`config.mk`:
```
export PLATFORM = ihp-sg13g2
export DESIGN_NAME = tmp_spi_reader
export DESIGN_NICKNAME = d
export VERILOG_FILES = /design/src/rtl/tmp_pkg.sv /design/src/rtl/tmp_clk_div.sv /design/src/rtl/tmp_spi_reader.sv
export SDC_FILE = /design/constraint.sdc
export NUM_CORES = 1
export LEC_CHECK = 0
export BUFFER_PORTS_ARGS = -buffer_cell sg13g2_buf_4
export CORE_ASPECT_RATIO = 0.9
export CORE_MARGIN = 35
export CORE_UTILIZATION = 50
export DETAILED_ROUTE_END_ITERATION = 8
export GPL_TIMING_DRIVEN = 0
export PLACE_DENSITY_LB_ADDON = 0.05
export SLEW_MARGIN = 30
export SYNTH_ARGS = -nofsm -noshare
export SYNTH_HDL_FRONTEND = slang
export SYNTH_HIERARCHICAL = 1
export SYNTH_SLANG_ARGS = --single-unit
```
`constraint.sdc`:
```
create_clock -name clk -period 1.65 [get_ports clk]
set_input_delay 0.2475 -clock clk [delete_from_list [all_inputs] [get_ports clk]]
set_output_delay 0.2475 -clock clk [all_outputs]
set_load 0.03 [all_outputs]
```
`src/rtl/tmp_pkg.sv`:
```
// Shared types and default constants for the TMP sensor SPI reader.
package tmp_pkg;

  localparam int unsigned TMP_CLK_DIV_DEF    = 4;
  localparam int unsigned TMP_FRAME_BITS_DEF = 16;
  localparam int unsigned TMP_BYTE_LSB_DEF   = 7;
  localparam int unsigned TMP_BYTE_W         = 8;

  typedef enum logic [2:0] {
    ST_IDLE,
    ST_CS_SETUP,
    ST_SHIFT,
    ST_CS_HOLD,
    ST_DONE
  } tmp_spi_state_t;

endpackage

```
`src/rtl/tmp_clk_div.sv`:
```
// Tick generator: counts 0..DIV-1 while enabled and pulses tick_c on the wrap cycle.
module tmp_clk_div import tmp_pkg::*; #(
  parameter int unsigned DIV = TMP_CLK_DIV_DEF
) (
  input  logic clk,
  input  logic rst,
  input  logic en,
  input  logic clr,
  output logic tick_c
);

  localparam int unsigned     CNT_W = (DIV > 1) ? $clog2(DIV) : 1;
  localparam logic [CNT_W-1:0] LAST = CNT_W'(DIV - 1);

  logic [CNT_W-1:0] cnt;

  always_ff @(posedge clk) begin
    if (!rst || clr) begin
      cnt <= '0;
    end else if (en) begin
      cnt <= (cnt == LAST) ? '0 : cnt + 1'b1;
    end
  end

  assign tick_c = en && !clr && (cnt == LAST);

endmodule

```
`src/rtl/tmp_spi_reader.sv`:
```
// SPI mode-0 master: reads one sensor frame and writes the extracted byte to the data register.
// Build option TMP_AUTO_SAMPLE_EN adds a periodic auto-start counter (AUTO_PERIOD clocks).
module tmp_spi_reader import tmp_pkg::*; #(
  parameter int unsigned CLK_DIV    = TMP_CLK_DIV_DEF,
  parameter int unsigned FRAME_BITS = TMP_FRAME_BITS_DEF,
  parameter int unsigned BYTE_LSB   = TMP_BYTE_LSB_DEF
`ifdef TMP_AUTO_SAMPLE_EN
  ,
  parameter int unsigned AUTO_PERIOD = 1000000
`endif
) (
  input  logic                  clk,
  input  logic                  rst,
  input  logic                  start,
  input  logic                  spi_miso,
  output logic                  spi_sclk,
  output logic                  spi_cs_n,
  output logic                  busy,
  output logic                  wr_1,
  output logic [TMP_BYTE_W-1:0] data_out
);

  localparam int unsigned      TGL_W    = $clog2(2 * FRAME_BITS);
  localparam logic [TGL_W-1:0] TGL_LAST = TGL_W'(2 * FRAME_BITS - 1);

  tmp_spi_state_t        state, state_n;
  logic                  sclk_n, cs_n_n, wr_n;
  logic [TMP_BYTE_W-1:0] data_n;
  logic [TGL_W-1:0]      tgl, tgl_n;
  logic                  tick_c, start_c, rise_c;
  logic                  miso_s1, miso_s2;
  logic [1:0]            rise_d;
  logic [FRAME_BITS-1:0] shreg;

  tmp_clk_div #(
    .DIV (CLK_DIV)
  ) u_div (
    .clk    (clk),
    .rst    (rst),
    .en     (state != ST_IDLE),
    .clr    (state == ST_IDLE),
    .tick_c (tick_c)
  );

`ifdef TMP_AUTO_SAMPLE_EN
  localparam int unsigned       AUTO_W    = $clog2(AUTO_PERIOD) + 1;
  localparam logic [AUTO_W-1:0] AUTO_LAST = AUTO_W'(AUTO_PERIOD - 1);

  logic [AUTO_W-1:0] auto_cnt;
  logic              auto_due_c;

  // Free-running period counter; reloads on reset and on every DONE, saturates when due.
  always_ff @(posedge clk) begin
    if (!rst || state == ST_DONE) begin
      auto_cnt <= '0;
    end else if (!auto_due_c) begin
      auto_cnt <= auto_cnt + 1'b1;
    end
  end

  assign auto_due_c = (auto_cnt == AUTO_LAST);
  assign start_c    = start || auto_due_c;
`else
  assign start_c = start;
`endif

  assign rise_c = (state == ST_SHIFT) && tick_c && !spi_sclk;

  always_ff @(posedge clk) begin
    if (!rst) begin
      state    <= ST_IDLE;
      spi_sclk <= 1'b0;
      spi_cs_n <= 1'b1;
      busy     <= 1'b0;
      wr_1     <= 1'b0;
      data_out <= '0;
      tgl      <= '0;
    end else begin
      state    <= state_n;
      spi_sclk <= sclk_n;
      spi_cs_n <= cs_n_n;
      busy     <= (state_n != ST_IDLE);
      wr_1     <= wr_n;
      data_out <= data_n;
      tgl      <= tgl_n;
    end
  end

  always_comb begin
    state_n = state;
    sclk_n  = spi_sclk;
    cs_n_n  = spi_cs_n;
    wr_n    = 1'b0;
    data_n  = data_out;
    tgl_n   = tgl;
    unique case (state)
      ST_IDLE: begin
        sclk_n = 1'b0;
        cs_n_n = 1'b1;
        if (start_c) begin
          state_n = ST_CS_SETUP;
          cs_n_n  = 1'b0;
          tgl_n   = '0;
        end
      end
      ST_CS_SETUP: begin
        if (tick_c) begin
          state_n = ST_SHIFT;
        end
      end
      ST_SHIFT: begin
        if (tick_c) begin
          sclk_n = !spi_sclk;
          tgl_n  = tgl + 1'b1;
          if (tgl == TGL_LAST) begin
            state_n = ST_CS_HOLD;
            sclk_n  = 1'b0;
          end
        end
      end
      ST_CS_HOLD: begin
        // Byte goes out together with the strobe as DONE is entered.
        if (tick_c) begin
          state_n = ST_DONE;
          cs_n_n  = 1'b1;
          wr_n    = 1'b1;
          data_n  = shreg[BYTE_LSB +: TMP_BYTE_W];
        end
      end
      ST_DONE: begin
        state_n = ST_IDLE;
      end
      default: begin
        state_n = ST_IDLE;
      end
    endcase
  end

  // MISO is synchronized, so each bit is captured two clocks after its rising SCLK edge.
  always_ff @(posedge clk) begin
    if (!rst) begin
      miso_s1 <= 1'b0;
      miso_s2 <= 1'b0;
      rise_d  <= '0;
      shreg   <= '0;
    end else begin
      miso_s1 <= spi_miso;
      miso_s2 <= miso_s1;
      rise_d  <= {rise_d[0], rise_c};
      if (rise_d[1]) begin
        shreg <= FRAME_BITS'({shreg, miso_s2});
      end
    end
  end

endmodule

```
# Yosys cells after proc, flatten, opt, wreduce, memory -nomap -nowiden
# Index checks and enable logic that the tools add are counted.
totals:
  in_bits: 4
  reg_bits: 41
classes:
  muxes: 17
  n_eq_ne: 8
  reduce_logical: 18
  n_addsub: 2
op_table:
  columns: ["cell", "count"]
  rows:
  - ["3-bit 2-to-1 mux", 5]
  - ["3-bit one-hot mux with 4 select lines", 1]
  - ["5-bit 2-to-1 mux", 2]
  - ["5-bit one-hot mux with 2 select lines", 1]
  - ["2-bit AND reduction", 4]
  - ["3-bit by 2-bit equality test with 1-bit output, second input constant", 2]
  - ["2-bit != test, second input constant", 3]
  - ["3-bit nonzero test", 2]
  - ["5-bit by 1-bit adder with 5-bit output, second input constant", 1]
  - ["5-bit equality test, second input constant", 1]
  - ["1-bit 2-to-1 mux", 5]
  - ["1-bit logical AND", 4]
  - ["1-bit one-hot mux with 2 select lines", 2]
  - ["2-bit nonzero test", 2]
  - ["3-bit by 1-bit equality test with 1-bit output, second input constant", 1]
  - ["1-bit logical NOT", 3]
  - ["3-bit logical NOT", 1]
  - ["3-bit AND reduction", 1]
  - ["2-bit by 1-bit adder with 2-bit output, second input constant", 1]
  - ["2-bit equality test, second input constant", 1]
  - ["2-bit 2-to-1 mux", 1]
  - ["1-bit logical OR", 1]

# Logic depth before layout (Yosys ltp)
# Gate-level depths: netlist of the first run.
logic_depth:
  word_depth: 7
  ltp_mapped: 9

# Modules after synthesis
# The synthesis of the first run kept the hierarchy.
modules_own_cells:
  columns: ["module", "area_per_inst_um2", "seq_area_each_um2", "instances", "cells_per_inst"]
  rows:
  - ["tmp_spi_reader", 3200.6, 1910.6, 1, 185]
  - ["tmp_clk_div", 185.1, 98.0, 1, 11]

# Worst setup path before layout of the first run
# Ideal clock, no wire load.
synth_timing:
  path_kind: "register -> register"
  from: "reg state[1]"
  to: "reg spi_sclk"
  required_ns: 1.512
  setup_ns: 0.138
  path_slack_ns: 0.444
  path_buffers: 2
  path_stages_with_launch: 10
  t_arrival_ns: 1.068
  period_less_slack_ns: 1.206
  path_cell_list: "dfrbpq_1 > buf_8 > nand2b_1 > nand2_2 > nor3_1 > nand3b_1 > buf_4 > nor2_2 > o21ai_1 > a221oi_1"
synth_via:
  elab_chain_len: 6
  word_cells_on_any_way: 10
synth_lines:
  columns: ["element", "line", "source"]
  rows:
  - ["from (decl)", "tmp_spi_reader.sv:26", "tmp_spi_state_t state, state_n;"]
  - ["from (signal assigned)", "tmp_spi_reader.sv:79", "state <= state_n;"]
  - ["3-bit logical NOT", "tmp_spi_reader.sv:41", ".clr (state == ST_IDLE),"]
  - ["1-bit logical NOT", "tmp_clk_div.sv:25", "assign tick_c = en && !clr && (cnt == LAST);"]
  - ["1-bit logical AND * (2 in a row)", "tmp_clk_div.sv:25", null]
  - ["net tick_c", "tmp_spi_reader.sv:30", "logic tick_c, start_c, rise_c;"]
  - ["2-bit != test (no source line) *", null, null]
  - ["2-bit AND reduction (no source line) *", null, null]
  - ["to (signal assigned)", "tmp_spi_reader.sv:80", "spi_sclk <= sclk_n;"]
  - ["to (decl)", "tmp_spi_reader.sv:16", "output logic spi_sclk,"]
# The timed path passes the listed nets; every way through them passes the cells marked *.
# A chain may end at the register's enable or synchronous reset.

# Final worst setup path of the first run
layout_timing:
  from: "reg state[1]"
  to: "reg data_out[3]"
layout_via:
  elab_chain_len: 5
  word_cells_on_any_way: 7
layout_lines:
  columns: ["element", "line", "source"]
  rows:
  - ["3-bit logical NOT", "tmp_spi_reader.sv:41", null]
  - ["1-bit logical NOT", "tmp_clk_div.sv:25", null]
  - ["1-bit logical AND * (2 in a row)", "tmp_clk_div.sv:25", null]
  - ["net tick_c", "tmp_spi_reader.sv:30", null]
  - ["2-bit AND reduction (no source line) *", null, null]
  - ["to (signal assigned)", "tmp_spi_reader.sv:84", "data_out <= data_n;"]
  - ["to (decl)", "tmp_spi_reader.sv:20", "output logic [TMP_BYTE_W-1:0] data_out"]
# Marks and branches as above.

==> metrics.md, run 1 <==
| Metric | Value |
|---|---|
| Worst hold path class | `primary input to register` |
| Die Area | `approximately 0.023 mm2` |
| CTS HTree Levels | `3` |
| Leak | `between 0.1 and 0.15 uW` |
| Seq/Total Area, Yosys | `0.593` |
| Max incr delay on CP | `between 0.15 and 0.2 ns` |
| Distinct cells, synth | `27` |
| DR DRC count | `0` |
| Port Buffer Count | `15` |
| First-pass GRT wire length | `approximately 9000 um` |
| Slowest-stage cell, CP | `dfrbpq_1` |
| DP HPWL | `4240 um` |
| Tapcells | `0` |
| Routed wire length per instance | `19.7 um` |
| Worst Tran Pin Value | `between 0.2 and 0.25 ns` |
| Maxcap violations | `0` |
| Internal | `between 1500 and 2000 uW` |
| # IOs | `16` |
| Vias in the first global route | `roughly 1.6k` |
| Main area contributors after synthesis | `dfrbpq_1 59%, a21oi_1 8.6%, nand2_1 6.2%` |
| Initial Utilization | `0.546` |
| Crit-path cells | `buf_8, buf_2, nand2b_2, inv_1, nor3_2, nand3b_1, buf_4, buf_4, buf_1, o21ai_1, a21oi_1` |
| Initial antenna violation count | `0` |
| Fmax | `around 660 MHz` |
| Share of cells above drive strength 1 | `0.125` |
| CP Capture Type | `register` |
| Crit path required time | `1.75 ns` |
| Mapped Area | `between 0.003 and 0.004 mm2` |
| Setup Skew | `roughly 0.0044 ns` |
| Clock buffer depth | `2` |
| Minimum clock period | `roughly 1.5 ns` |
| Vias | `between 1k and 1.5k` |
| Max-fanout violation count | `0` |
| Worst VDD drop | `~3.4 mV` |
| Final instance count without filler cells | `roughly 280` |
| WP data arrival | `approximately 1.6 ns` |
| Final hold violations | `0` |
| Max-slew violation total from the final report | `0` |
| Grt total ovfl | `0` |
| Core footprint | `between 0.006 and 0.007 mm2` |
| CP Launch Type | `register` |
| Largest net degree at the start of global routing | `9` |
| Relative slew slack | `0.912` |
| Die height | `148 um` |
| Yosys reg bits | `41` |
| Post-synth top area share | `0.593` |
| Design Area, Final | `0.00416 mm2` |
| Syn Area/Cell | `between 15 and 20 um2` |
| Root Buffer | `buf_4` |
| Critical path peak fanout | `8` |
| Placer Congestion | `0.492` |
| Die width | `157 um` |
| Status | `complete, no violations` |
| Setup Viol. Count Final | `0` |
| Crit share post-route | `0.913` |
| Pre-Repair DR Iteration Count | `4` |
| Post-DP Area | `0.00397 mm2` |
| R2R Setup Slk | `between 0.1 and 0.15 ns` |
| Hold slack | `about 0.18 ns` |
| Crit Path Class | `register to register` |
| Flop pwr share | `0.729` |
| Total track usage | `0.0340` |
| Post-Place Cells | `261` |
| Synthesized instance count | `roughly 200` |
| Cell row count | `19` |
| Clock latency reported for the late side of the worst-skew pair | `0.22 ns` |
| Synth area leader | `dfrbpq_1` |
| DRT Wirelength | `around 5500 um` |
| Ys flop type | `dfrbpq_1` |
| Pwr dens | `approximately 450 mW/mm2` |
| CTS clk-pin slew, worst paths | `~0.040 ns` |
| Total power | `between 1500 and 2000 uW` |
| Antenna Violating Nets Remaining | `0` |
| P&R area growth vs syn | `23.0%` |
| Clock power share | `0.235` |
| Sink Count | `slightly above 40` |
| DRT iter0 DRCs | `123` |
| Logic pwr share | `0.036` |
| Sw Ratio | `0.147` |
| Syn. warnings | `4` |
| CTS buffer count | `9` |
| CP most frequent cell | `buf_4` |
| Ant diodes | `0` |
| NumNets Final | `roughly 280` |
| CTS tree | `done` |
| Number of vias per cell | `roughly 5.2` |
| Net Switching | `~270 uW` |
==> area by class of cell <==
| class | instances | area [um2] |
|---|---|---|
| tie cells | 41 | 298 |
| plain buffers | 12 | 118 |
| repair buffers | 28 | 314 |
| clock buffers | 9 | 131 |
| inverters | 9 | 50.8 |
| clock inverters | 7 | 38.1 |
| flip-flops and latches | 41 | 2010 |
| fillers | 325 | 2040 |
| multi-input cells | 132 | 1210 |
==> flip-flops by register name, summed over array words and instances (netlist names) <==
register and count:
shreg 15, data_out 8, tgl 5, state 3
rise_d 2, u_div/cnt 2, busy 1, miso_s1 1
miso_s2 1, spi_cs_n 1, spi_sclk 1, wr_1 1
==> per-stage QoR <==
step,util,TNS [ns],worst slack (ns)
floorplan,-,0,0.444
detailed placement,0.639,-0.567,-0.0949
global route,0.671,-0.0470,-0.0222
finish,0.671,0,0.143
global placement,0.626,0,0.131
CTS,0.668,0,0.0272
==> kinds of logic after synthesis <==
family | Yosys count | synth area share
XOR/XNOR | 3 | 0.0129
AO/OA/AOI/OAI | 49 | 0.133
other | 2 | 0.00429
flip-flops | 41 | 0.593
AND/OR/NAND/NOR | 79 | 0.201
buffers and inverters | 21 | 0.0498
multiplexers | 1 | 0.00536
==> metal layers <==
metal / vias to the layer above / wire, um / track usage
Metal5: - / 7 / 0
Metal4: 2 / 79 / 0
Metal3: 27 / 2530 / 0.0573
Metal2: 608 / 2890 / 0.0809
Metal1: 807 / - / -
==> critical path, delay by kind of cell, from the launching register on <==
family	cells	cell delay, ns
buffers and inverters	6	0.59
AND/OR/NAND/NOR	3	0.41
AO/OA/AOI/OAI	2	0.20
flip-flops	1	0.19
==> synth_stat cells, types with 2 or more instances <==
master,number
dfrbpq_1,41
a21oi_1,32
nand2_1,29
nand2b_1,21
o21ai_1,15
buf_1,9
inv_1,8
nor2_1,7
nor3_1,6
and2_1,5
nand4_1,3
buf_4,2
nor2_2,2
tiehi,2
xnor2_1,2
==> layout by cell type, fill, tap and decap left out, types with 2 or more instances in the layout <==
cell / count
inv_1: 15
nor3_1: 5
nor3_2: 2
buf_4: 26
a21oi_1: 32
dfrbpq_1: 41
buf_1: 21
xnor2_1: 2
nand2_1: 29
nand2b_1: 20
nand4_1: 3
nor2_1: 7
tiehi: 41
and2_1: 5
o21ai_1: 15
nor2_2: 2
==> repair_timing <==
action,in CTS,in global routing
setup buffers,0,2
gates cloned,0,0
endpoints found under the setup margin,12,9
endpoints found under the hold margin,0,0
resized for setup,1,2
hold buffers,0,0
pin swaps,0,1
==> final timing paths <==
check / from / endpoint / cells past startpoint
min reg2reg: miso_s1 / miso_s2 / 1
min: spi_miso / miso_s1 / 2
max reg2reg: state[1] / data_out[3] / 11
max: state[1] / data_out[3] / 11
==> power groups by stage <==
stage	sequential [uW]	clock (uW)	combinational (uW)
after floorplan	1370	0	39.0
final	1350	435	67.5
after global placement	1370	0	61.0
after detailed placement	1370	0	65.7
after global routing	1350	491	76.0
after CTS	1350	452	66.3
Power figures use the tool's default switching activity.
==> inputs of run 2 (changes only) <==
--- a/config.mk
+++ b/config.mk
@@ -12,6 +12,7 @@
 export DETAILED_ROUTE_END_ITERATION = 8
 export GPL_TIMING_DRIVEN = 0
 export PLACE_DENSITY_LB_ADDON = 0.05
+export SETUP_SLACK_MARGIN = 0.2
 export SLEW_MARGIN = 30
 export SYNTH_ARGS = -nofsm -noshare
 export SYNTH_HDL_FRONTEND = slang
==> metrics.md, run 2 (synthesis gave the netlist of run 1 again) <==
| Metric | Value |
|---|---|
| Status | `complete, no violations (unchanged)` |
| Die width | `157 um (unchanged)` |
| WHS Path Cells | `2 (unchanged)` |
| R2R Path End | `spi_sclk (was data_out[3])` |
| CTS buffer count | `9 (unchanged)` |
| DRT iter0 DRCs | `132 (was 123)` |
| Crit Path Class | `register to register (unchanged)` |
| Setup Skew | `0.00457 ns (was 0.00438 ns)` |
| Fin Setup TNS | `0 ns (unchanged)` |
| Fmax | `741 MHz (was 664 MHz)` |
| Worst Tran Pin Value | `0.216 ns (was 0.220 ns)` |
| CTS tree | `done (unchanged)` |
| Relative slew slack | `0.914 (was 0.912)` |
| Max-fanout violation count | `0 (unchanged)` |
| CTS clk-pin slew, worst paths | `0.04 ns (about the same)` |
| Reg with most FFs | `shreg (unchanged)` |
| Final hold violations | `0 (unchanged)` |
| Clock buffer depth | `2 (unchanged)` |
| RSZ-0062 raised after global routing | `no` |
| Design Area, Final | `0.00428 mm2 (was 0.00416 mm2)` |
| Max reg flops | `15 (unchanged)` |
| Share of cells above drive strength 1 | `0.136 (was 0.125)` |
| P&R area growth vs syn | `26.4% (was 23.0%)` |
| Leak | `0.138 uW (was 0.143 uW)` |
| Setup Viol. Count Final | `0 (unchanged)` |
| Die Area | `0.0232 mm2 (unchanged)` |
| DP HPWL | `4240 um (unchanged)` |
| Routed wire length per instance | `19.6 um (was 19.7 um)` |
| Total track usage | `0.0342 (was 0.0340)` |
| DR DRC count | `0 (unchanged)` |
| Critical path peak fanout | `8 (unchanged)` |
| Hold slack | `0.178 ns (was 0.177 ns)` |
| Biggest regs | `shreg (15), data_out (8), tgl (5) (unchanged)` |
| Commonest non-fill, non-tap cell in the layout | `tiehi` |
| Largest net degree at the start of global routing | `9 (unchanged)` |
| Vias in the first global route | `1570 (was 1554)` |
| Maxcap violations | `0 (unchanged)` |
| Cell row count | `19 (unchanged)` |
| Pre-Repair DR Iteration Count | `4 (unchanged)` |
| Antenna Violating Nets Remaining | `0 (unchanged)` |
| Root Buffer | `buf_4 (unchanged)` |
| Hold Crit Start | `spi_miso (unchanged)` |
| Placer Congestion | `0.492 (unchanged)` |
| Hold-fix buffers at CTS | `0 (unchanged)` |
| Crit path required time | `1.72 ns (was 1.75 ns)` |
| Final setup margin | `0.301 ns (was 0.143 ns)` |
| DRT Wirelength | `5610 um (was 5500 um)` |
| CP Launch Type | `register (unchanged)` |
| Max-slew violation total from the final report | `0 (unchanged)` |
| Reg-to-reg startpoint | `state[1] (unchanged)` |
| CTS HTree Levels | `3 (unchanged)` |
| Post-place setup slack | `-0.0949 ns (unchanged)` |
| Crit share post-route | `0.818 (was 0.913)` |
| Number of vias per cell | `5.22 (was 5.18)` |
| CP Capture Type | `register (unchanged)` |
| Core footprint | `0.00621 mm2 (unchanged)` |
| Port Buffer Count | `15 (unchanged)` |
| Pwr dens | `434 mW/mm2 (was 445 mW/mm2)` |
| Final core occ | `0.689 (was 0.671)` |
| Clock latency reported for the late side of the worst-skew pair | `0.22 ns (about the same)` |
| WP data arrival | `1.42 ns (was 1.61 ns)` |
| Hold Path Sink | `miso_s1 (unchanged)` |
| Commonest cells after routing, fill and taps aside | `41 x tiehi, 40 x dfrbpq_1, 32 x a21oi_1, 29 x nand2_1, 27 x buf_1 (was 41 x dfrbpq_1, 41 x tiehi, 32 x a21oi_1, 29 x nand2_1, 26 x buf_4)` |
| Minimum clock period | `1.35 ns (was 1.51 ns)` |
| FF-to-FF path depth | `10 (was 11)` |
| Worst VDD drop | `3.43 mV (was 3.42 mV)` |
| Initial Utilization | `0.546 (unchanged)` |
| Grt total ovfl | `0 (unchanged)` |
| Vias | `1494 (was 1444)` |
| # IOs | `16 (unchanged)` |
| Ant diodes | `0 (unchanged)` |
| NumNets Final | `285 (was 278)` |
| Tapcells | `0 (unchanged)` |
| Sink Count | `41 (unchanged)` |
| First-pass GRT wire length | `9040 um (was 8960 um)` |
| Post-DP Area | `0.00397 mm2 (unchanged)` |
| Worst hold path class | `primary input to register (unchanged)` |
| Die height | `148 um (unchanged)` |
| R2R Setup Slk | `0.30 ns (was 0.14 ns)` |
| Initial antenna violation count | `0 (unchanged)` |
==> run 2: stage by stage <==
stage / cells / power [uW]
6_report: 286 / 1860
5_1_grt: 286 / 1920
4_1_cts: 279 / 1870
3_5_place_dp: 261 / 1430
3_3_place_gp: 250 / 1430
2_1_floorplan: 235 / 1410
==> run 2: layout make-up <==
type,count,area [um2]
inverters,9,52.6
clock inverters,7,38.1
tie cells,41,298
flip-flops and latches,41,2010
repair buffers,35,408
multi-input cells,132,1210
fillers,322,1930
clock buffers,9,131
plain buffers,12,127
==> run 2: worst max-delay path by stage <==
stage                             end      from  slack [ns]  cells after the start
after floorplan              spi_sclk  state[1]        0.44                      9
after global placement    data_out[1]  state[2]        0.13                      9
after detailed placement  data_out[6]  state[1]       -0.09                     11
after CTS                 data_out[3]  state[1]        0.21                     11
after global routing         spi_sclk  state[1]        0.19                     10
final                        spi_sclk  state[1]        0.30                     10
==> run 2: routing by layer <==
metal / share of wire / vias to the layer above / routed length (um) / track usage
Metal3: 0.46 / 35 / 2590 / 0.0578
Metal2: 0.52 / 638 / 2890 / 0.0814
Metal5: 0.00089 / - / 5 / 0
Metal4: 0.022 / 2 / 126 / 0
Metal1: - / 819 / - / -
==> run 2: critical path: stages, from the launching register on <==
cell	delay [ns]
dfrbpq_2	0.19
buf_8	0.07
buf_16	0.07
nand2b_2	0.10
nand2_2	0.06
nor3_2	0.11
nand3b_1	0.14
buf_8	0.11
nor2_2	0.10
o21ai_1	0.08
a221oi_1	0.17
==> run 2: repair_timing <==
item	CTS	global route
endpoints found under the setup margin	19	17
resized for setup	3	9
pin swaps	1	6
setup buffers	2	7
==> run 2: report_power, final <==
group / internal, uW / switching [uW]
Combinational: 22.5 / 47.7
Clock: 213 / 222
Sequential: 1350 / 3.27
Total: 1580 / 273
